This design was run with a modified .lib file in place of the original IHP SG13G2 PDK's. Gate delays, capacitances and power were changed (see the excerpt below), so these are not the results of the original IHP SG13G2. The PDK's .lef, .gds and wire RC files are unchanged.

--- config.mk ---
export PLATFORM = ihp-sg13g2
export DESIGN_NAME = risc_pipe_fetch
export DESIGN_NICKNAME = d
export VERILOG_FILES = /design/src/rtl/risc_pipe_pkg.sv /design/src/rtl/risc_pipe_fetch_q.sv /design/src/rtl/risc_pipe_fetch.sv
export SDC_FILE = /design/constraint.sdc
export NUM_CORES = 1
export LEC_CHECK = 0
export BUFFER_PORTS_ARGS = -buffer_cell sg13g2_buf_2
export CELL_PAD_IN_SITES_DETAIL_PLACEMENT = 1
export CELL_PAD_IN_SITES_GLOBAL_PLACEMENT = 2
export CORE_ASPECT_RATIO = 0.8
export CORE_MARGIN = 20
export CORE_UTILIZATION = 29
export CTS_CLUSTER_SIZE = 6
export DETAILED_ROUTE_END_ITERATION = 12
export LIB_FILES = /design/modified/sg13g2_stdcell_typ_1p20V_25C.lib
export PLACE_DENSITY_LB_ADDON = 0.1
export REMOVE_ABC_BUFFERS = 1
export SLEW_MARGIN = 10
export SYNTH_ARGS = -nofsm -noshare
export SYNTH_HDL_FRONTEND = slang
export SYNTH_HIERARCHICAL = 1
export SYNTH_SLANG_ARGS = --single-unit
--- constraint.sdc ---
create_clock -name clk -period 2.9 [get_ports clk]
set_clock_uncertainty 0.1 [all_clocks]
set_input_delay 0.29 -clock clk [delete_from_list [all_inputs] [get_ports clk]]
set_output_delay 0.29 -clock clk [all_outputs]
set_load 0.01 [all_outputs]
--- src/rtl/risc_pipe_pkg.sv ---
// Shared types and defaults for the RISC pipeline fetch front end.
package risc_pipe_pkg;

  localparam int XLEN_DEF = 32;
  localparam int ILEN_DEF = 32;

  localparam logic [XLEN_DEF-1:0] RESET_PC_DEF = '0;
  localparam logic [XLEN_DEF-1:0] PC_STEP_DEF  = 32'd4;

  // One prefetch slot as seen by decode: fetch address, instruction word and
  // whether the memory response has landed yet.
  typedef struct packed {
    logic [XLEN_DEF-1:0] pc;
    logic [ILEN_DEF-1:0] instr;
    logic                filled;
  } fetch_entry_t;

endpackage

--- src/rtl/risc_pipe_fetch_q.sv ---
// Prefetch queue: slots are allocated in request order, filled in response
// order and popped in order, so three pointers walk the same ring.
// With RISC_FETCH_BYPASS_EN defined, a response landing on an empty-of-filled
// head slot is presented to decode in the same cycle and may be consumed
// without ever being marked filled.
module risc_pipe_fetch_q #(
  parameter int XLEN  = 32,
  parameter int ILEN  = 32,
  parameter int DEPTH = 4
) (
  input  logic                    clk,
  input  logic                    rst,
  input  logic                    flush,
  input  logic                    alloc_en,
  input  logic [XLEN-1:0]         alloc_pc,
  input  logic                    fill_en,
  input  logic [ILEN-1:0]         fill_data,
  input  logic                    pop_en,
  output logic [$clog2(DEPTH):0]  alloc_cnt,
  output logic [$clog2(DEPTH):0]  unfilled_cnt,
  output logic                    head_valid,
  output logic [XLEN-1:0]         head_pc,
  output logic [ILEN-1:0]         head_instr
);

  localparam int PW = $clog2(DEPTH);
  localparam int CW = PW + 1;

  logic [XLEN-1:0] pc_mem    [DEPTH];
  logic [ILEN-1:0] instr_mem [DEPTH];
  logic [PW-1:0]   rd_ptr, wr_ptr, fill_ptr;
  logic [CW-1:0]   filled_cnt;
  logic            bypass;
  logic            bypass_pop;

`ifdef RISC_FETCH_BYPASS_EN
  // No filled slot means fill_ptr == rd_ptr, so this fill targets the head.
  assign bypass = fill_en & (filled_cnt == '0);
`else
  assign bypass = 1'b0;
`endif

  assign bypass_pop   = bypass & pop_en;
  assign unfilled_cnt = alloc_cnt - filled_cnt;
  assign head_valid   = (filled_cnt != '0) | bypass;
  assign head_pc      = pc_mem[rd_ptr];
  assign head_instr   = bypass ? fill_data : instr_mem[rd_ptr];

  // Pointer and occupancy bookkeeping; flush drops every slot at once.
  always_ff @(posedge clk) begin
    if (rst || flush) begin
      rd_ptr     <= '0;
      wr_ptr     <= '0;
      fill_ptr   <= '0;
      alloc_cnt  <= '0;
      filled_cnt <= '0;
    end else begin
      if (alloc_en) wr_ptr   <= wr_ptr + PW'(1);
      if (fill_en)  fill_ptr <= fill_ptr + PW'(1);
      if (pop_en)   rd_ptr   <= rd_ptr + PW'(1);
      alloc_cnt  <= alloc_cnt + CW'(alloc_en) - CW'(pop_en);
      filled_cnt <= filled_cnt + CW'(fill_en & ~bypass_pop)
                               - CW'(pop_en & ~bypass_pop);
    end
  end

  // Slot payload storage; only valid slots are ever read out, so no reset.
  always_ff @(posedge clk) begin
    if (alloc_en) pc_mem[wr_ptr]      <= alloc_pc;
    if (fill_en)  instr_mem[fill_ptr] <= fill_data;
  end

endmodule

--- src/rtl/risc_pipe_fetch.sv ---
// Instruction-fetch front end: owns the fetch PC, issues in-order requests,
// buffers responses in the prefetch queue and hands {pc, instr} to decode.
// Redirect flushes the queue; responses for requests already in flight are
// counted in drop_cnt and discarded as they return.
// Optional: RISC_FETCH_BYPASS_EN enables same-cycle response-to-decode bypass.
module risc_pipe_fetch
  import risc_pipe_pkg::*;
#(
  parameter int              XLEN     = XLEN_DEF,
  parameter int              ILEN     = ILEN_DEF,
  parameter int              DEPTH    = 4,
  parameter logic [XLEN-1:0] RESET_PC = XLEN'(RESET_PC_DEF),
  parameter logic [XLEN-1:0] PC_STEP  = XLEN'(PC_STEP_DEF)
) (
  input  logic            clk,
  input  logic            rst,
  input  logic            fetch_en,
  output logic            imem_req_valid,
  output logic [XLEN-1:0] imem_req_addr,
  input  logic            imem_req_ready,
  input  logic            imem_rsp_valid,
  input  logic [ILEN-1:0] imem_rsp_data,
  input  logic            redirect_valid,
  input  logic [XLEN-1:0] redirect_pc,
  output logic            if_valid,
  input  logic            if_ready,
  output logic [XLEN-1:0] if_pc,
  output logic [ILEN-1:0] if_instr
);

  localparam int CW = $clog2(DEPTH) + 1;

  logic [XLEN-1:0] pc;
  logic [CW-1:0]   drop_cnt;
  logic [CW-1:0]   alloc_cnt;
  logic [CW-1:0]   unfilled_cnt;
  logic [CW-1:0]   outstanding;
  logic [CW:0]     inflight;
  logic            req_accept;
  logic            fill_en;
  logic            pop_en;
  logic            head_valid;
  logic [XLEN-1:0] head_pc;
  logic [ILEN-1:0] head_instr;

  // Every slot plus every doomed response still owes the memory a reply, so
  // both count against queue capacity.
  assign inflight       = {1'b0, alloc_cnt} + {1'b0, drop_cnt};
  assign outstanding    = drop_cnt + unfilled_cnt;
  assign imem_req_valid = fetch_en & ~redirect_valid & ~rst
                          & (inflight < (CW+1)'(DEPTH));
  assign imem_req_addr  = pc;
  assign req_accept     = imem_req_valid & imem_req_ready;
  assign fill_en        = imem_rsp_valid & ~redirect_valid
                          & (drop_cnt == '0) & (unfilled_cnt != '0);
  assign pop_en         = if_valid & if_ready;

  assign if_valid = head_valid;
  assign if_pc    = head_valid ? head_pc    : '0;
  assign if_instr = head_valid ? head_instr : '0;

  risc_pipe_fetch_q #(
    .XLEN  (XLEN),
    .ILEN  (ILEN),
    .DEPTH (DEPTH)
  ) u_q (
    .clk          (clk),
    .rst          (rst),
    .flush        (redirect_valid),
    .alloc_en     (req_accept),
    .alloc_pc     (pc),
    .fill_en      (fill_en),
    .fill_data    (imem_rsp_data),
    .pop_en       (pop_en),
    .alloc_cnt    (alloc_cnt),
    .unfilled_cnt (unfilled_cnt),
    .head_valid   (head_valid),
    .head_pc      (head_pc),
    .head_instr   (head_instr)
  );

  // Fetch PC: redirect wins, otherwise step past each accepted request.
  always_ff @(posedge clk) begin
    if (rst)                 pc <= RESET_PC;
    else if (redirect_valid) pc <= redirect_pc;
    else if (req_accept)     pc <= pc + PC_STEP;
  end

  // Responses still owed for flushed slots; a response arriving in the
  // redirect cycle retires the oldest owed reply, whichever group it is in.
  always_ff @(posedge clk) begin
    if (rst) begin
      drop_cnt <= '0;
    end else if (redirect_valid) begin
      if (outstanding != '0) drop_cnt <= outstanding - CW'(imem_rsp_valid);
      else                   drop_cnt <= '0;
    end else if (imem_rsp_valid && (drop_cnt != '0)) begin
      drop_cnt <= drop_cnt - CW'(1);
    end
  end

`ifndef SYNTHESIS
  // A response nobody is waiting for means the memory broke ordering.
  a_no_orphan_rsp : assert property (@(posedge clk) disable iff (rst)
    !(imem_rsp_valid && (drop_cnt == '0) && (unfilled_cnt == '0)))
    else $error("risc_pipe_fetch: response with no outstanding request");
`endif

endmodule
--- ihp-sg13g2_excerpts/config.mk ---
# Excerpt of ihp-sg13g2/config.mk
# A value set with ?= is a default, which the design's own settings replace.
export DONT_USE_CELLS += \
sg13g2_lgcp_1 \
sg13g2_sighold \
sg13g2_slgcp_1 \
sg13g2_dfrbp_2
export IO_PLACER_V ?= Metal2
export IO_PLACER_H ?= Metal3
export MIN_ROUTING_LAYER    ?= Metal2
export MAX_ROUTING_LAYER    ?= Metal5
--- ihp-sg13g2_excerpts/tech.lef ---
# Excerpt of ihp-sg13g2/lef/sg13g2_tech.lef
LAYER Metal1
  TYPE ROUTING ;
  DIRECTION HORIZONTAL ;
  PITCH 0.42 ;
  WIDTH 0.16 ;
END Metal1
LAYER Metal2
  TYPE ROUTING ;
  DIRECTION VERTICAL ;
  PITCH 0.48 ;
  WIDTH 0.20 ;
END Metal2
LAYER Metal3
  TYPE ROUTING ;
  DIRECTION HORIZONTAL ;
  PITCH 0.42 ;
  WIDTH 0.20 ;
END Metal3
LAYER Metal4
  TYPE ROUTING ;
  DIRECTION VERTICAL ;
  PITCH 0.48 ;
  WIDTH 0.20 ;
END Metal4
LAYER Metal5
  TYPE ROUTING ;
  DIRECTION HORIZONTAL ;
  PITCH 0.42 ;
  WIDTH 0.20 ;
END Metal5
# Excerpt of ihp-sg13g2/lef/sg13g2_stdcell.lef
SITE CoreSite
  CLASS CORE ;
  SIZE 0.48 BY 3.78 ;
END CoreSite
--- ihp-sg13g2_excerpts/setRC.tcl ---
# Excerpt of ihp-sg13g2/setRC.tcl
# Resistance in kohm and capacitance in pF, per um of wire. Final timing uses extracted values instead.
set_layer_rc -layer Metal2 -resistance 2.53519E-03 -capacitance 1.69121E-04
set_layer_rc -layer Metal3 -resistance 1.54329E-03 -capacitance 1.82832E-04
set_layer_rc -layer Metal4 -resistance 6.31424E-04 -capacitance 1.66454E-04
set_layer_rc -layer Metal5 -resistance 6.84051E-04 -capacitance 8.57431E-05
set_wire_rc -signal -resistance 2.07259E-03 -capacitance 1.73072E-04
set_wire_rc -clock -resistance 2.48603E-03 -capacitance 1.44812E-04
--- ihp-sg13g2_excerpts/modified/cells.lib ---
/* modified .lib (not the original values) */
/* Excerpt of the modified library that the flow read. It holds, for a selection of cell families,
   the type with the most total area after synthesis of run 1. It also covers part of the worst
   setup path after layout of run 1. Delay tables are given for some arcs of that path, cut to the
   rows and columns near its slews and loads. Where several tables fit an arc's edges, the slowest
   sets its delay; tables that set no delay on this path are left out. The other tables are samples,
   cut to their first index points. Everything else is left out. */
/* /design/modified/sg13g2_stdcell_typ_1p20V_25C.lib (modified) */
library (sg13g2_stdcell_typ_1p20V_25C) {
  delay_model : table_lookup;
  capacitive_load_unit (1,pf);
  leakage_power_unit : "1pW";
  time_unit : "1ns";
  voltage_unit : "1V";
  nom_voltage : 1.2;
  power_lut_template (POWER_7x7ds1) {
    variable_1 : input_transition_time;
    variable_2 : total_output_net_capacitance;
  }
  lu_table_template (TIMING_DELAY_7x7ds1) {
    variable_1 : input_net_transition;
    variable_2 : total_output_net_capacitance;
  }
  power_lut_template (passive_POWER_7x1ds1) {
    variable_1 : input_transition_time;
  }
  cell (sg13g2_a21oi_1) {
    area : 9.072;
    cell_leakage_power : 68.6862;
    pin (Y) {
      direction : "output";
      function : "!((A1*A2)+B1)";
      max_capacitance : 0.3;
      timing () {
        related_pin : "B1";
        timing_sense : negative_unate;
        timing_type : combinational;
        when : "(A1 * !A2)";
        cell_fall (TIMING_DELAY_7x7ds1) {
          index_1 ("0.0186, 0.0966");
          index_2 ("0.001, 0.0234, 0.039");
          values ( \
            "0.0213707, 0.071379, 0.104717", \
            "0.0422866, 0.115702, 0.151951" \
          );
        }
      }
    }
    pin (A1) {
      direction : "input";
      capacitance : 0.00313448;
    }
    pin (A2) {
      direction : "input";
      capacitance : 0.00317147;
    }
    pin (B1) {
      direction : "input";
      capacitance : 0.00299342;
    }
  }
  cell (sg13g2_and2_1) {
    area : 9.072;
    cell_leakage_power : 56.4201;
    pin (X) {
      direction : "output";
      function : "(A*B)";
      max_capacitance : 0.3;
      timing () {
        related_pin : "A";
        timing_sense : positive_unate;
        timing_type : combinational;
        cell_rise (TIMING_DELAY_7x7ds1) {
          index_1 ("0.0186, 0.0966");
          index_2 ("0.001, 0.0234, 0.039");
          values ( \
            "0.0417674, 0.0851017, 0.112635", \
            "0.0620469, 0.105994, 0.133479" \
          );
        }
      }
    }
    pin (A) {
      direction : "input";
      capacitance : 0.00239001;
    }
    pin (B) {
      direction : "input";
      capacitance : 0.00238395;
    }
  }
  cell (sg13g2_buf_1) {
    area : 7.2576;
    pin (X) {
      direction : "output";
      function : "A";
      max_capacitance : 0.3;
      timing () {
        related_pin : "A";
        timing_sense : positive_unate;
        timing_type : combinational;
        cell_fall (TIMING_DELAY_7x7ds1) {
          index_1 ("0.0966, 0.174, 0.3294, 0.6408");
          index_2 ("0.039, 0.0648, 0.108");
          values ( \
            "0.12573, 0.166513, 0.234666", \
            "0.140951, 0.181842, 0.249967", \
            "0.162982, 0.203918, 0.272066", \
            "0.193312, 0.234151, 0.302061" \
          );
        }
      }
    }
    pin (A) {
      direction : "input";
      capacitance : 0.00178808;
    }
  }
  cell (sg13g2_buf_8) {
    area : 23.5872;
    cell_leakage_power : 415.614;
    pin (X) {
      direction : "output";
      function : "A";
      max_capacitance : 2.4;
      internal_power () {
        related_pin : "A";
        rise_power (POWER_7x7ds1) {
          index_1 ("0.0186, 0.0966, 0.174");
          index_2 ("0.001, 0.1872, 0.312");
          values ( \
            "0.0505612, 0.0563439, 0.0566363", \
            "0.0495652, 0.0535666, 0.0549502", \
            "0.0501876, 0.0527291, 0.053045" \
          );
        }
      }
    }
    pin (A) {
      direction : "input";
      capacitance : 0.00676697;
    }
  }
  cell (sg13g2_dfrbpq_1) {
    area : 48.9888;
    cell_leakage_power : 393.097;
    pin (Q) {
      direction : "output";
      function : "IQ";
      max_capacitance : 0.3;
      timing () {
        related_pin : "CLK";
        timing_sense : non_unate;
        timing_type : rising_edge;
        cell_rise (TIMING_DELAY_7x7ds1) {
          index_1 ("0.0186, 0.0966");
          index_2 ("0.001, 0.0234, 0.039");
          values ( \
            "0.0875347, 0.124071, 0.148328", \
            "0.108574, 0.145433, 0.169755" \
          );
        }
      }
    }
    pin (CLK) {
      direction : "input";
      capacitance : 0.00224344;
      internal_power () {
        rise_power (passive_POWER_7x1ds1) {
          index_1 ("0.0186, 0.0966");
          values ( \
            "0.0170121, 0.0164172" \
          );
        }
      }
    }
    pin (D) {
      direction : "input";
      capacitance : 0.00114989;
    }
    pin (RESET_B) {
      direction : "input";
      capacitance : 0.00412019;
    }
    ff (IQ,IQN) {
      clear : "RESET_B'";
      clocked_on : "CLK";
      next_state : "D";
    }
  }
  cell (sg13g2_inv_1) {
    area : 5.4432;
    cell_leakage_power : 29.6115;
    pin (Y) {
      direction : "output";
      function : "!(A)";
      max_capacitance : 0.3;
      timing () {
        related_pin : "A";
        timing_sense : negative_unate;
        timing_type : combinational;
        cell_rise (TIMING_DELAY_7x7ds1) {
          index_1 ("0.0186, 0.0966");
          index_2 ("0.001, 0.0234");
          values ( \
            "0.0178913, 0.0738603", \
            "0.0346551, 0.11082" \
          );
        }
      }
    }
    pin (A) {
      direction : "input";
      capacitance : 0.00240866;
    }
  }
  cell (sg13g2_mux2_1) {
    area : 18.144;
    cell_leakage_power : 184.754;
    pin (X) {
      direction : "output";
      function : "(!S*A0)+(S*A1)";
      max_capacitance : 0.3;
      timing () {
        related_pin : "S";
        timing_sense : negative_unate;
        timing_type : combinational;
        when : "(A0 * !A1)";
        cell_rise (TIMING_DELAY_7x7ds1) {
          index_1 ("0.0966, 0.174");
          index_2 ("0.001, 0.0234, 0.039");
          values ( \
            "0.129511, 0.189842, 0.227858", \
            "0.147529, 0.207837, 0.245785" \
          );
        }
      }
      internal_power () {
        related_pin : "S";
        rise_power (POWER_7x7ds1) {
          index_1 ("0.0186, 0.0966");
          index_2 ("0.001, 0.0234");
          values ( \
            "0.00880447, 0.00917365", \
            "0.00871587, 0.00906633" \
          );
        }
      }
    }
    pin (A0) {
      direction : "input";
      capacitance : 0.00236347;
    }
    pin (A1) {
      direction : "input";
      capacitance : 0.00245192;
    }
    pin (S) {
      direction : "input";
      capacitance : 0.00429276;
    }
  }
  cell (sg13g2_nand3_1) {
    area : 9.072;
    cell_leakage_power : 46.2079;
    pin (Y) {
      direction : "output";
      function : "!(A*B*C)";
      max_capacitance : 0.3;
    }
    pin (A) {
      direction : "input";
      capacitance : 0.00195824;
    }
    pin (B) {
      direction : "input";
      capacitance : 0.00204645;
    }
    pin (C) {
      direction : "input";
      capacitance : 0.00202584;
    }
  }
  cell (sg13g2_nand3b_1) {
    area : 12.7008;
    pin (Y) {
      direction : "output";
      function : "!(!A_N*B*C)";
      max_capacitance : 0.3;
      timing () {
        related_pin : "B";
        timing_sense : negative_unate;
        timing_type : combinational;
        cell_fall (TIMING_DELAY_7x7ds1) {
          index_1 ("0.174, 0.3294");
          index_2 ("0.0234, 0.039, 0.0648");
          values ( \
            "0.174787, 0.239739, 0.345152", \
            "0.21129, 0.281164, 0.389631" \
          );
        }
      }
    }
    pin (A_N) {
      direction : "input";
      capacitance : 0.00151134;
    }
    pin (B) {
      direction : "input";
      capacitance : 0.0020217;
    }
    pin (C) {
      direction : "input";
      capacitance : 0.00203309;
    }
  }
  cell (sg13g2_nor2_1) {
    area : 7.2576;
    cell_leakage_power : 67.9973;
    pin (Y) {
      direction : "output";
      function : "!(A+B)";
      max_capacitance : 0.3;
    }
    pin (A) {
      direction : "input";
      capacitance : 0.00301027;
    }
    pin (B) {
      direction : "input";
      capacitance : 0.00288987;
    }
  }
  cell (sg13g2_nor2b_1) {
    area : 9.072;
    pin (Y) {
      direction : "output";
      function : "!(A+!B_N)";
      max_capacitance : 0.3;
      timing () {
        related_pin : "B_N";
        timing_sense : positive_unate;
        timing_type : combinational;
        cell_rise (TIMING_DELAY_7x7ds1) {
          index_1 ("0.0186, 0.0966");
          index_2 ("0.001, 0.0234");
          values ( \
            "0.069015, 0.195071", \
            "0.101212, 0.227506" \
          );
        }
      }
    }
    pin (A) {
      direction : "input";
      capacitance : 0.00289425;
    }
    pin (B_N) {
      direction : "input";
      capacitance : 0.00224327;
    }
  }
  cell (sg13g2_o21ai_1) {
    area : 9.072;
    cell_leakage_power : 51.9224;
    pin (Y) {
      direction : "output";
      function : "!((A1+A2)*B1)";
      max_capacitance : 0.3;
      timing () {
        related_pin : "A1";
        timing_sense : negative_unate;
        timing_type : combinational;
        cell_rise (TIMING_DELAY_7x7ds1) {
          index_1 ("0.0186, 0.0966");
          index_2 ("0.001, 0.0234, 0.039");
          values ( \
            "0.0561469, 0.187847, 0.278027", \
            "0.0800926, 0.215067, 0.305484" \
          );
        }
      }
    }
    pin (A1) {
      direction : "input";
      capacitance : 0.00343898;
    }
    pin (A2) {
      direction : "input";
      capacitance : 0.00340741;
    }
    pin (B1) {
      direction : "input";
      capacitance : 0.00327382;
    }
  }
  cell (sg13g2_or2_1) {
    area : 9.072;
    cell_leakage_power : 60.8944;
    pin (X) {
      direction : "output";
      function : "(A+B)";
      max_capacitance : 0.3;
      timing () {
        related_pin : "A";
        timing_sense : positive_unate;
        timing_type : combinational;
        cell_rise (TIMING_DELAY_7x7ds1) {
          index_1 ("0.0186, 0.0966, 0.174");
          index_2 ("0.001, 0.0234");
          values ( \
            "0.0586214, 0.127235", \
            "0.0972716, 0.166429", \
            "0.122197, 0.192259" \
          );
        }
      }
    }
    pin (A) {
      direction : "input";
      capacitance : 0.00204906;
    }
    pin (B) {
      direction : "input";
      capacitance : 0.00190661;
    }
  }
  cell (sg13g2_tiehi) {
    area : 7.2576;
    cell_leakage_power : 27.2911;
    pin (L_HI) {
      direction : "output";
      function : "1";
    }
  }
  cell (sg13g2_xnor2_1) {
    area : 14.5152;
    cell_leakage_power : 116.86;
    pin (Y) {
      direction : "output";
      function : "!(A^B)";
      max_capacitance : 0.3;
      timing () {
        related_pin : "B";
        timing_sense : non_unate;
        timing_type : combinational;
        cell_rise (TIMING_DELAY_7x7ds1) {
          index_1 ("0.0186, 0.0966, 0.174");
          index_2 ("0.001, 0.0234");
          values ( \
            "0.0405404, 0.154981", \
            "0.0648776, 0.185952", \
            "0.0801409, 0.215427" \
          );
        }
      }
    }
    pin (A) {
      direction : "input";
      capacitance : 0.00393525;
    }
    pin (B) {
      direction : "input";
      capacitance : 0.00356182;
    }
  }
}
Results with the modified .lib:
# ---- Word-level counts from Yosys, hierarchy flattened
# Memory sizes are Yosys's and may differ from the RTL's. A register that Yosys moved wholly into a read port is not among the register bits.
# Cells that the tools add are included.
# W data, S select, Z words.
dict set report totals {
  mem_count 2
  ff_bits 47
  elab_cells 57
  ramBits 256
  latchBits 0
  romBits 0
  out_inout_bits 98
}
dict set report classes {
  div_mod_pow 0
  shifts 0
  n_eq_ne 0
  n_lt_le_gt_ge 1
  n_mul 0
  bitwise 10
  addsub 13
  reduce_logical 9
  mux 15
}
# name depth width read_ports rd_clocked_by_memory_dff wr line
set memory_table {}
lappend memory_table {u_q.instr_mem 4 32 1 1 1 risc_pipe_fetch_q.sv:30} ;# logic [ILEN-1:0] instr_mem [DEPTH];
lappend memory_table {u_q.pc_mem 4 32 1 1 1 risc_pipe_fetch_q.sv:29} ;# logic [XLEN-1:0] pc_mem [DEPTH];
# cell n
set op_table {}
lappend op_table {{$mux W32} 4}
lappend op_table {{$add A32 B3 Y32 const B} 1}
lappend op_table {{$reduce_bool A3 Y1} 4}
lappend op_table {{$mux W3} 3}
lappend op_table {{$sub A3 B1 Y3} 3}
lappend op_table {{$and A1 B1 Y1} 8}
lappend op_table {{$mux W2} 4}
lappend op_table {{$add A2 B1 Y2 const B} 3}
lappend op_table {{$add A3 B1 Y3} 2}
lappend op_table {{$add A3 B3 Y4} 1}
lappend op_table {{$lt A4 B3 Y1 const B} 1}
lappend op_table {{$mux W1} 4}
lappend op_table {{$reduce_bool A2 Y1} 2}
lappend op_table {{$add A3 B3 Y3} 1}
lappend op_table {{$logic_not A3 Y1} 1}
lappend op_table {{$sub A3 B1 Y3 const B} 1}
lappend op_table {{$sub A3 B3 Y3} 1}
lappend op_table {{$not A1 Y1} 2}
lappend op_table {{$logic_and A1 B1 Y1} 1}
lappend op_table {{$logic_or A1 B1 Y1} 1}

# ---- Logic depth before layout (Yosys ltp)
# Gate-level depths: netlist of run 1.
dict set report depth {
  ltp_word 7
  ltp_mapped 12
}

# ---- Hierarchy
# The synthesis of run 1 kept the hierarchy.
# module instances area_per_inst_um2 cells_per_inst seq_area_each_um2
set by_module_without_submodules {}
lappend by_module_without_submodules {risc_pipe_fetch_q 1 22445.9 717 13227.0}
lappend by_module_without_submodules {risc_pipe_fetch 1 5112.4 389 1714.6}

# ---- Worst setup path after synthesis of run 1
# No wires, ideal clock.
dict set report synth_path {
  path_kind {input to register}
  from {input redirect_valid}
  to {memory u_q.instr_mem[0][0]}
  setup_ns 0.067
  slack_ns 1.474
  arrival_ns 1.258
  path_stages 10
  required_ns 2.733
  cell_sequence {buf_1 -> buf_1 -> buf_1 -> nor4_1 -> buf_16 -> inv_8 -> nor3_2 -> buf_8 -> buf_16 -> mux2_1}
}
dict set report synth_via {
  elab_chain_len 6
}
# element line
set synth_rtl {}
lappend synth_rtl {{from (decl)} risc_pipe_fetch.sv:23} ;# input logic redirect_valid,
lappend synth_rtl {{$not A1 Y1} risc_pipe_fetch.sv:54} ;# assign fill_en = imem_rsp_valid & ~redirect_valid
lappend synth_rtl {{$and A1 B1 Y1} risc_pipe_fetch.sv:54}
lappend synth_rtl {{$and A1 B1 Y1 (2 in a row)} risc_pipe_fetch.sv:55} ;# & (drop_cnt == '0) & (unfilled_cnt != '0);
lappend synth_rtl {{net fill_en} risc_pipe_fetch.sv:40} ;# logic fill_en;
lappend synth_rtl {{$mux W1} risc_pipe_fetch_q.sv:70} ;# if (fill_en) instr_mem[fill_ptr] <= fill_data;
lappend synth_rtl {{$mux W1 (not written as such)} risc_pipe_fetch_q.sv:70}
lappend synth_rtl {{to (decl)} risc_pipe_fetch_q.sv:30}
# The timed path passes the listed nets, and every way through them passes these cells.

# ---- Worst setup path in the final report of run 1
dict set report layout_path {
  from {register u_q.alloc_cnt[1]}
  to {memory u_q.instr_mem[2][19]}
}
dict set report layout_via {
  elab_chain_len 5
}
# element line
set layout_rtl {}
lappend layout_rtl {{from (decl)} risc_pipe_fetch_q.sv:19} ;# output logic [$clog2(DEPTH):0] alloc_cnt,
lappend layout_rtl {{from (signal assigned)} risc_pipe_fetch_q.sv:61} ;# alloc_cnt <= alloc_cnt + CW'(alloc_en) - CW'(pop_en);
lappend layout_rtl {{$sub A3 B3 Y3} risc_pipe_fetch_q.sv:44} ;# assign unfilled_cnt = alloc_cnt - filled_cnt;
lappend layout_rtl {{net unfilled_cnt[2]} risc_pipe_fetch.sv:36} ;# logic [CW-1:0] unfilled_cnt;
lappend layout_rtl {{$reduce_bool A3 Y1} risc_pipe_fetch.sv:55}
lappend layout_rtl {{$and A1 B1 Y1} risc_pipe_fetch.sv:55}
lappend layout_rtl {{net fill_en} risc_pipe_fetch.sv:40}
lappend layout_rtl {{$mux W1} risc_pipe_fetch_q.sv:70}
lappend layout_rtl {{$mux W1 (not written as such)} risc_pipe_fetch_q.sv:70}
# The timed path passes the listed nets, and every way through them passes these cells.

# ---- Cells and area after synthesis of run 1, for the excerpt's cell types
# cell n total_area_um2
set synth_cell_usage {}
lappend synth_cell_usage {dfrbpq_1 305 14941.6}
lappend synth_cell_usage {mux2_1 264 4790.0}
lappend synth_cell_usage {buf_8 33 778.4}
lappend synth_cell_usage {and2_1 82 743.9}
lappend synth_cell_usage {a21oi_1 41 372.0}
lappend synth_cell_usage {xnor2_1 20 290.3}
lappend synth_cell_usage {nor2_1 33 239.5}
lappend synth_cell_usage {buf_1 31 225.0}
lappend synth_cell_usage {o21ai_1 23 208.7}
lappend synth_cell_usage {nand3_1 21 190.5}
lappend synth_cell_usage {nor2b_1 16 145.2}
lappend synth_cell_usage {inv_1 11 59.9}
lappend synth_cell_usage {or2_1 6 54.4}
lappend synth_cell_usage {nand3b_1 3 38.1}
lappend synth_cell_usage {tiehi 2 14.5}
lappend synth_cell_usage {{other types (24)} 215 4466.4}
lappend synth_cell_usage {{all cells} 1106 27558.3}

# ---- Slew, load and delay along the final worst setup path of run 1
# Loads are pin plus wire capacitance. Wire resistance can move a delay away from a plain table lookup.
dict set report layout_launch {
  path_kind {register to register}
  launch_clk_at_ns 0.1816
}
# cell pins edges input_wire_delay_ns in_slew_ns fanout load_pF cell_delay_ns t_out_ns
set layout_path_arcs {}
lappend layout_path_arcs {dfrbpq_1 {CLK to Q} {rise to rise} 0.0000 0.0160 4 0.0164 0.1118 0.2933}
lappend layout_path_arcs {buf_1 {A to X} {rise to rise} 0.0002 0.0418 6 0.0249 0.0917 0.3852}
lappend layout_path_arcs {nor2b_1 {B_N to Y} {rise to rise} 0.0002 0.0764 1 0.0037 0.1081 0.4935}
lappend layout_path_arcs {a21oi_1 {B1 to Y} {rise to fall} 0.0000 0.0552 1 0.0044 0.0405 0.5340}
lappend layout_path_arcs {xnor2_1 {B to Y} {fall to rise} 0.0000 0.0462 2 0.0112 0.1024 0.6364}
lappend layout_path_arcs {nor3_1 {C to Y} {rise to fall} 0.0001 0.1046 1 0.0038 0.0558 0.6924}
lappend layout_path_arcs {nor4_1 {C to Y} {fall to rise} 0.0000 0.0460 1 0.0068 0.1688 0.8612}
lappend layout_path_arcs {buf_1 {A to X} {rise to rise} 0.0001 0.1640 7 0.0632 0.1962 1.0576}
lappend layout_path_arcs {nand3b_1 {B to Y} {rise to fall} 0.0034 0.1852 8 0.0634 0.3419 1.4028}
lappend layout_path_arcs {buf_1 {A to X} {fall to fall} 0.0013 0.3644 6 0.0469 0.1777 1.5819}
lappend layout_path_arcs {buf_1 {A to X} {fall to fall} 0.0013 0.1081 6 0.0463 0.1389 1.7221}
lappend layout_path_arcs {mux2_1 {S to X} {fall to rise} 0.0010 0.1053 1 0.0038 0.1391 1.8623}
dict set report layout_path_end {
  arrival_ns 1.8623
  required_ns 2.9140
  slack_ns 1.0516
}

Results with the modified .lib:
==> results.md, run 1 <==
* Final WS setup at 1.052 ns
* Fin Setup TNS at 0 ns
* Synth cell types at 39
* R2R Path Start: u_q/alloc_cnt[1]$_SDFF_PP0_
* Bufs and invs on worst path at 4
* Clk root buf: buf_16
* Die Y at approximately 320 µm
* Max_slew headroom at 82.22%
* Core area at 93670 µm²
* RSZ-0062 raised after global routing: no
* Worst Max-Slew Pin Slew at 0.4458 ns
* DRC at 0
* Cell Area, Placed at 30570 µm²
* Worst endpoint required time at 2.91 ns
* Vias per inst at 5.718
* Pins over their fanout limit at 0
* Boundary pin count at 169
* Diodes inserted at 0
* Layout area overhead at 21.65%
* Most used cell, CP: buf_1
* Inserted Clock Buffers at 60
* P per Cell Area at ~470 nW/µm²
* Initial antenna violation count at 0
* Vias in the first global route at 11040
* Peak supply drop at between 7 and 8 mV
* Crit-path max cell delay at 0.34 ns
* FMAX at 541.0 MHz
* Via count at 9554
* CP Cell Sequence: buf_1 -> nor2b_1 -> a21oi_1 -> xnor2_1 -> nor3_1 -> nor4_1 -> buf_1 -> nand3b_1 -> buf_1 -> buf_1 -> mux2_1
* Clk slew on worst S/H paths at 0.02 ns
* CP top delay family: simple AND/OR/NAND/NOR gates
* Endpoints failing hold at 0
* # hold bufs at CTS at 0
* 1st-iter DRT viols at around 340
* Final worst-path cycle share at 63.74%
* Type of destination of the critical path: flop
* Post-cts repair resize count at 0
* Initial Util at between 20% and 30%
* Crit. Startpoint: u_q/alloc_cnt[1]$_SDFF_PP0_
* Max-slew violations at 0
* Layout Cells excl Fill at 1671
* Final core utilization at 35.79%
* I/O Buffers at about 170
* Detailed Routing Iterations Pass 1 at 4
* GRT Util Overall at 6.471%
* Total length of routed wires at 59.77 mm
* TAP cells at 0
* Clock sinks at approximately 310
* Layout cell share with drive strength beyond 1 at between 10% and 20%
* Startpoint Class: flop
* Largest net degree at the start of global routing at 9
* Inst Count DP at 1605
* First-pass GRT wire length at 88.73 mm
* Critical Path Fanout Max at 8
* Syn_area_per_cell at 24.92 µm²
* Slowest cell on the critical path: nand3b_1
* Max-cap violation count at 0
* Gr ovfl total at 0
* Static Leak at 1902 nW
* Worst-skew pair later-pin latency at 0.18 ns
* CTS tree: done
* Layout Nets at approximately 1700
* Die Area at roughly 120000 µm²
* Cell area after layout at approximately 34000 µm²
* Critical path type: reg -> reg
* Cells after Synth at 1106
* Row cnt at 72
* Sequential area share after synthesis at 54.22%
* Number of synthesized register bits at 305
* Pre-CTS setup slack at 0.9055 ns
* Worst endpoint data arrival time at 1.86 ns
* Yosys warns at 4
* Routed wire per std cell at 35.77 µm
* Deepest clock path buffer count at 3
* Status: finished clean
* DP Wirelength at roughly 46 mm
* Final setup fails at 0
* Die W at roughly 380 µm
* Routability cong. at 0.4877
* ANT nets after route at 0
* Crit path time final at 1.848 ns
* Hold_sp: u_q/instr_mem[3][2]$_DFFE_PP_
* Most frequent cells in the layout: dfrbpq_1, tiehi, mux2_1
* Post-CTS setup buffers at 0
* Min-delay worst type: reg -> reg
* Htree depth at 3
* Mapped cell area at 27560 µm²
## cell families after synthesis
| logic type | Yosys count | synth area share (%) |
|---|---|---|
| buffers and inverters | 103 | 6.057 |
| and+or+nand+nor | 247 | 8.454 |
| xor gates and xnor gates | 26 | 1.369 |
| DFF | 305 | 54.22 |
| other | 2 | 0.05267 |
| muxes | 334 | 26.66 |
| AOI/OAI and AO/OA | 89 | 3.184 |
## sequential cells by signal, summed over array words and instances (netlist names), named ones only
signal          flops
u_q/instr_mem     128
u_q/pc_mem        128
imem_req_addr      32
drop_cnt            3
u_q/alloc_cnt       3
u_q/filled_cnt      3
u_q/fill_ptr        2
u_q/rd_ptr          2
u_q/wr_ptr          2
## cells in the mapped netlist, drive strengths merged
master  instances  area (µm²)
and4            6       87.09
nand2b          5       45.36
dfrbpq        305       14940
a22oi          16       173.6
and3            6       76.20
xor2            6       87.09
mux2          270        4910
inv            13       96.16
nand3          21       190.5
and2           82       743.9
buf            90        1573
nor2           35       261.3
nor3           16       159.7
nor4           15       206.8
or4             2       29.03
or2             6       54.43
nand2          25       188.7
o21ai          23       208.7
a221oi          4       58.06
nor2b          19       183.3
a21o            5       65.32
a21oi          41       372.0
nand3b          3       38.10
xnor2          20       290.3
nand4           6       65.32
tiehi           2       14.52
mux4           64        2439
## metrics by stage
step | hold WS, ns | power (mW)
6_report | 0.09696 | 15.76
5_1_grt | 0.09820 | 16.12
4_1_cts | 0.09538 | 15.87
3_5_place_dp | 0.09669 | 10.09
3_3_place_gp | 0.09418 | 10.09
2_1_floorplan | 0.08728 | 9.827
## report_power, final
group / internal (mW) / switching, mW / total (mW)
clock network: 4.46 / 1.27 / 5.73
logic: 0.374 / 0.244 / 0.618
registers: 9.32 / 0.0925 / 9.41
total: 14.2 / 1.60 / 15.8
## worst paths after layout
kind / cells past startpoint / slack, ns / endpoint
worst max-delay path: 11 / 1.05 / u_q/instr_mem[2][19]$_DFFE_PP_
worst min-delay path: 1 / 0.1 / u_q/instr_mem[3][2]$_DFFE_PP_
worst max register to register: 11 / 1.05 / u_q/instr_mem[2][19]$_DFFE_PP_
worst min register to register: 1 / 0.1 / u_q/instr_mem[3][2]$_DFFE_PP_
## routing by layer
layer   part of all wire [%]  vias up  wire [µm]  track usage, %
Metal1                     -     5132          -               -
Metal2                    55     4374      32650           15.64
Metal3                    44       48      26510           10.66
Metal4                   1.0        0        612          0.1015
Metal5                     0        -          0               0
## area by class of cell
cell class	instances	area [µm²]
Inverter	13	96.16
Fill cell	6170	60140
Multi-Input combinational cell	696	10930
Clock buffer	65	2948
Tie cell	305	2214
Timing Repair Buffer	286	2386
Sequential cell	305	14940
Clock inverter	1	5.443
Power figures use the tool's default switching activity.
==> run 2: changes to the inputs <==
--- a/config.mk
+++ b/config.mk
@@ -5,6 +5,7 @@
 export SDC_FILE = /design/constraint.sdc
 export NUM_CORES = 1
 export LEC_CHECK = 0
+export ABC_AREA = 1
 export BUFFER_PORTS_ARGS = -buffer_cell sg13g2_buf_2
 export CELL_PAD_IN_SITES_DETAIL_PLACEMENT = 1
 export CELL_PAD_IN_SITES_GLOBAL_PLACEMENT = 2
==> constraint.sdc (replaced) <==
create_clock -name clk -period 1.5 [get_ports clk]
set_clock_uncertainty 0.1 [all_clocks]
set_input_delay 0.15 -clock clk [delete_from_list [all_inputs] [get_ports clk]]
set_output_delay 0.15 -clock clk [all_outputs]
set_load 0.01 [all_outputs]
Results with the modified .lib:
==> results.md, run 2 <==
* Via count at 13710 (+43%)
* Max-cap violation count at 0 (unchanged)
* Detailed Routing Iterations Pass 1 at 4 (unchanged)
* Xor and xnor area share after synthesis at 0.8568% (-0.51 points)
* Worst-skew pair later-pin latency at 0.18 ns (about the same)
* Worst endpoint required time at 1.52 ns (-1.39 ns)
* Most common cell in the netlist: o21ai_1
* Violated checks: setup timing
* Status: finished, violations left
* Compound-Gate Fraction of Synth Area at 18.37% (+15 points)
* Static Leak at 1842 nW (-3.2%)
* Core area at 97090 µm² (+3.7%)
* Post-synth top cells: o21ai_1, nand2_1, inv_1
* Deepest clock path buffer count at 3 (unchanged)
* Endpoints failing hold at 0 (unchanged)
* Most frequent cells in the layout: o21ai_1, nand2_1, inv_1
* Final WS setup at -0.1172 ns (-1.169 ns)
* Final worst-path cycle share at 107.8% (+44 points)
* Die Area at 126300 µm² (+4.0%)
* Total length of routed wires at 68.39 mm (+14%)
* CTS tree: done
* ANT nets after route at 0 (unchanged)
* Initial Util at 29.66% (+0.24 points)
* GRT Util Overall at 7.031% (+0.56 points)
* Crit-path max cell delay at 0.10 ns (-0.24 ns)
* Mapped cell area at 28800 µm² (+4.5%)
* Commonest non-fill, non-tap cell in the layout: o21ai_1
* Worst Max-Slew Pin Slew at 0.3275 ns (-0.1184 ns)
* Critical Path Fanout Max at 5 (-3)
* Most used DFF post-synth: dfrbpq_1
* Row cnt at 73 (+1.4%)
* Routability cong. at 0.4891 (+0.29%)
* Pins over their fanout limit at 0 (unchanged)
* Max_slew headroom at 86.94% (+4.7 points)
* Clk root buf: buf_16
* Layout Nets at 2692 (+55%)
* Inserted Clock Buffers at 60 (unchanged)
* Worst endpoint data arrival time at 1.63 ns (-0.23 ns)
* DP Wirelength at 53.07 mm (+17%)
* Slowest cell on the critical path: dfrbpq_1
* Boundary pin count at 169 (unchanged)
* Synth top area share at 51.88% (-2.3 points)
* Routed wire per std cell at 26.05 µm (-27%)
* DRC at 0 (unchanged)
* Pwr Total at 30.40 mW (+93%)
* Multiplexer share of the synthesized area at 0% (-27 points)
* Final core utilization at 36.77% (+0.98 points)
* Yosys warns at 4 (unchanged)
* TAP cells at 0 (unchanged)
* Min-delay worst type: in -> reg
* Pre-CTS setup slack at -0.09004 ns (-0.9955 ns)
* Peak supply drop at 13.34 mV (+81%)
* Htree depth at 3 (unchanged)
* Layout area overhead at 23.96%
* Clock sinks at 305 (unchanged)
* Main combinational cell family by area after synthesis: compound AO/OA/AOI/OAI gates
* Cell taking the most area after synthesis: dfrbpq_1
* Cells after Synth at 1951 (+76%)
* Crit path time final at 1.617 ns (-0.2311 ns)
* P per Cell Area at 851.6 nW/µm² (+81%)
* Reg2reg setup slack at -0.12 ns (-1.17 ns)
* Post-synthesis simple-gate area fraction at 15.95% (+7.5 points)
* Final setup fails at 9 (+9)
* Type of destination of the critical path: flop
* Synth cell types at 26 (-33%)
* Die W at 392.3 µm (+2.0%)
* Sequential area share after synthesis at 51.88% (-2.3 points)
* FMAX at 618.3 MHz (+14%)
* Most used cell, CP: nand4_1
* RSZ-0062 raised after global routing: yes
* Layout cell share with drive strength beyond 1 at 11.89% (-3.6 points)
* Area contributors post-synth: dfrbpq_1, o21ai_1, nand2_1
* Startpoint Class: flop
* Gr ovfl total at 0 (unchanged)
* Syn_area_per_cell at 14.76 µm² (-41%)
* Max-slew violations at 0 (unchanged)
* Largest net degree at the start of global routing at 9 (unchanged)
* Diodes inserted at 0 (unchanged)
* 1st-iter DRT viols at 334 (-0.60%)
* Initial antenna violation count at 0 (unchanged)
* Die Y at 321.9 µm (+1.9%)
* Number of synthesized register bits at 305 (unchanged)
* I/O Buffers at 168 (unchanged)
* First-pass GRT wire length at 105.2 mm (+19%)
* Vias in the first global route at 15140 (+37%)
* Critical path type: reg -> reg
* Clk slew on worst S/H paths at 0.02 ns (about the same)
* Vias per inst at 5.221 (-8.7%)
## run 2: cells by family after synthesis
| logic type | Yosys count |
|---|---|
| AO/OA/AOI/OAI | 577 |
| XOR/XNOR | 17 |
| buffers and inverters | 454 |
| flip-flops | 305 |
| other | 2 |
| AND/OR/NAND/NOR | 596 |
## run 2: final timing paths
path	end	start	cells after the start
worst min register to register	u_q/instr_mem[0][28]$_DFFE_PP_	u_q/instr_mem[0][28]$_DFFE_PP_	2
worst min-delay path	imem_req_addr[27]$_SDFFE_PP0P_	redirect_pc[27]	5
worst max-delay path	imem_req_addr[29]$_SDFFE_PP0P_	imem_req_addr[3]$_SDFFE_PP0P_	27
worst max register to register	imem_req_addr[29]$_SDFFE_PP0P_	imem_req_addr[3]$_SDFFE_PP0P_	27
## run 2: power by group
| group | internal (mW) | switching, mW |
|---|---|---|
| clock | 8.63 | 2.51 |
| combinational | 0.507 | 0.598 |
| sequential | 18.0 | 0.163 |
## run 2: area by class of cell
cell class	count	area, µm²
timing repair buffer	438	3651
multi-input combinational	1190	10140
inverter	321	1802
fill	7077	61390
tie	305	2214
clock inverter	1	5.443
sequential	305	14940
clock buffer	65	2948
## run 2: metrics by stage
| stage | cell area [µm²] | hold WS, ns | std cells | TNS [ns] |
|---|---|---|---|---|
| final | 35700 | 0.04294 | 2625 | -0.7586 |
| after global routing | 35700 | 0.01799 | 2625 | -2.913 |
| after CTS | 35660 | 0.00002395 | 2627 | -0.5186 |
| after detailed placement | 32310 | 0.06286 | 2515 | -0.4889 |
| after global placement | 32310 | 0.06034 | 2515 | -0.3330 |
| after floorplan | 29080 | 0.05512 | 2121 | -107.02 |
## run 2: critical path, delay by kind of cell, from the launching register on
family,cells,cell delay (ns)
DFF,1,0.10
buffers and inverters,13,0.56
and+or+nand+nor,14,0.80
## run 2: per-layer routing
layer   GRT usage, %  wire [µm]  vias to the layer above
Metal1             -          -                     7484
Metal5             0          0                        -
Metal4             0        307                        0
Metal3         11.56      30090                       57
Metal2         17.11      38000                     6165
## run 2: what timing repair did
item                       in CTS  in global routing
pin swaps                       3                  7
setup endpoints to repair       9                 37
hold buffers                    7                  0
gates resized for setup         4                 17
setup buffers                  39                 17
hold endpoints to repair       10                  0
==> run 3: changes to the inputs <==
--- a/config.mk
+++ b/config.mk
@@ -17,6 +17,7 @@
 export LIB_FILES = /design/modified/sg13g2_stdcell_typ_1p20V_25C.lib
 export PLACE_DENSITY_LB_ADDON = 0.1
 export REMOVE_ABC_BUFFERS = 1
+export SETUP_SLACK_MARGIN = 0.5
 export SLEW_MARGIN = 10
 export SYNTH_ARGS = -nofsm -noshare
 export SYNTH_HDL_FRONTEND = slang
Results with the modified .lib:
==> results.md, run 3 (synthesized netlist as in run 2, its figures left out) <==
* Initial Util at 29.66% (unchanged)
* Row cnt at 73 (unchanged)
* Max_slew headroom at 87.49% (+0.55 points)
* Critical Path Fanout Max at 2 (-3)
* First-pass GRT wire length at 109.3 mm (+3.9%)
* 1st-iter DRT viols at 376 (+13%)
* P per Cell Area at 698.5 nW/µm² (-18%)
* Clk root buf: buf_16
* Final worst-path cycle share at 115.6% (+7.7 points)
* Switching Power at 3.338 mW (+2.0%)
* Metal2 WL at 41.96 mm (+10%)
* Static Leak at 1724 nW (-6.4%)
* Gr ovfl total at 0 (unchanged)
* Routed wire per std cell at 26.14 µm (+0.34%)
* Sequential share of power at 59.4% (-0.3 points)
* Critical path type: reg -> reg
* CTS tree: done
* Pins over their fanout limit at 0 (unchanged)
* Cell Area, Placed at 32310 µm² (unchanged)
* Die W at 392.3 µm (unchanged)
* RSZ-0062 raised after global routing: yes
* Most used cell, CP: buf_1
* Vias in the first global route at 15560 (+2.8%)
* Min-delay worst type: in -> reg
* Vias per inst at 5.143 (-1.5%)
* Top layer in use: Metal5
* Worst Max-Slew Pin Slew at 0.3138 ns (-0.01367 ns)
* DRC at 0 (unchanged)
* Commonest non-fill, non-tap cell in the layout: o21ai_1
* Slowest cell on the critical path: dfrbpq_2
* DR WL Metal4 at 433 µm (+41%)
* Status: finished, violations left
* Total length of routed wires at 73.33 mm (+7.2%)
* Logic gate share of total power at 4.0% (+0.4 points)
* Clock power share at 36.6% (about the same)
* DP Wirelength at 53.07 mm (unchanged)
* Crit-path max cell delay at 0.10 ns (about the same)
* Clock sinks at 305 (unchanged)
* FMAX at 576.9 MHz (-6.7%)
* Pre-CTS setup slack at -0.09004 ns (unchanged)
* Type of destination of the critical path: flop
* Boundary pin count at 169 (unchanged)
* Layout area overhead at 51.90%
* Detailed Routing Iterations Pass 1 at 4 (unchanged)
* Layout Nets at 2872 (+6.7%)
* I/O Buffers at 168 (unchanged)
* Final setup fails at 16 (+7)
* Routability cong. at 0.4891 (unchanged)
* Startpoint Class: flop
* Initial antenna violation count at 0 (unchanged)
* TAP cells at 0 (unchanged)
* Max-cap violation count at 0 (unchanged)
* Htree depth at 3 (unchanged)
* Worst-skew pair later-pin latency at 0.18 ns (about the same)
* Violated checks: setup timing
* Endpoints failing hold at 0 (unchanged)
* Diodes inserted at 0 (unchanged)
* Largest net degree at the start of global routing at 9 (unchanged)
* Core area at 97090 µm² (unchanged)
* Deepest clock path buffer count at 3 (unchanged)
* Crit path time final at 1.733 ns (+0.1162 ns)
* Layout filler cell count at 6590 (-6.9%)
* Metal3 wire len at 30.91 mm (+2.7%)
* Clk slew on worst S/H paths at 0.02 ns (about the same)
* GRT Util Overall at 7.297% (+0.27 points)
* ANT nets after route at 0 (unchanged)
* Via count at 14430 (+5.3%)
* Most frequent cells in the layout: o21ai_1, nand2_1, tiehi
* Final WS setup at -0.2335 ns (-0.1162 ns)
* Worst endpoint data arrival time at 1.75 ns (+0.12 ns)
* Switching Fraction at 10.92% (+0.16 points)
* Die Y at 321.9 µm (unchanged)
* Cell area after layout at 43750 µm² (+23%)
* Layout cell share with drive strength beyond 1 at 22.71% (+11 points)
* Inserted Clock Buffers at 60 (unchanged)
* Peak supply drop at 14.53 mV (+8.9%)
* Worst endpoint required time at 1.52 ns (about the same)
* Die Area at 126300 µm² (unchanged)
* Max-slew violations at 0 (unchanged)
* Internal Pwr Total at 27.22 mW (+0.33%)
## run 3: power by group through the flow
stage | registers (mW) | logic, mW | clock network (mW)
after CTS | 18.2 | 1.16 | 11.3
after global placement | 18.2 | 1.07 | 0
after floorplan | 18.2 | 0.688 | 0
after detailed placement | 18.3 | 1.09 | 0
after global routing | 18.2 | 1.39 | 11.6
final | 18.2 | 1.22 | 11.2
## run 3: per-layer routing
layer | track usage, % | up-vias
Metal1 | - | 7865
Metal2 | 18.09 | 6485
Metal3 | 11.74 | 74
Metal4 | 0 | 3
Metal5 | 0 | -
## run 3: critical path: cells and delay by family, from the launching register on
family                    cells  cell delay, ns
AOI/OAI and AO/OA             1            0.10
xor gates and xnor gates      1            0.08
buffers and inverters        23            1.01
DFF                           1            0.10
and+or+nand+nor               4            0.29
## run 3: stage by stage
stage	power, mW	TNS [ns]	utilization, %	hold slack [ns]	instances
2_1_floorplan	18.88	-107.02	-	0.05512	2121
3_3_place_gp	19.31	-0.3330	33.27	0.06034	2515
3_5_place_dp	19.34	-0.4889	33.27	0.06286	2515
4_1_cts	30.63	-0.5032	41.05	0.0001229	2708
5_1_grt	31.24	-4.820	45.06	0.01799	2805
6_report	30.56	-2.159	45.06	0.04264	2805
## run 3: cell type report
class | instances | area [µm²] | share of cell area, %
multi-input cells | 1190 | 10330 | 23.62
inverters | 321 | 1921 | 4.392
tie cells | 305 | 2214 | 5.060
flip-flops and latches | 305 | 14950 | 34.18
repair buffers | 618 | 11370 | 26.00
clock inverters | 1 | 5.443 | 0.01244
clock buffers | 65 | 2948 | 6.740
## run 3: path summary, 6_finish.rpt
kind | end | slack (ns) | cells after the start | startpoint
setup / recovery | imem_req_addr[10]$_SDFFE_PP0P_ | -0.23 | 29 | imem_req_addr[2]$_SDFFE_PP0P_
hold / removal | imem_req_addr[27]$_SDFFE_PP0P_ | 0.04 | 5 | redirect_pc[27]
setup reg to reg | imem_req_addr[10]$_SDFFE_PP0P_ | -0.23 | 29 | imem_req_addr[2]$_SDFFE_PP0P_
hold reg to reg | u_q/pc_mem[3][6]$_DFFE_PP_ | 0.06 | 2 | u_q/pc_mem[3][6]$_DFFE_PP_
## run 3: what timing repair did
item | CTS | global route
pin swaps | 114 | 129
endpoints found under the setup margin | 360 | 358
endpoints found under the hold margin | 10 | 0
setup buffers | 120 | 97
gates resized for setup | 452 | 347
hold buffers | 7 | 0
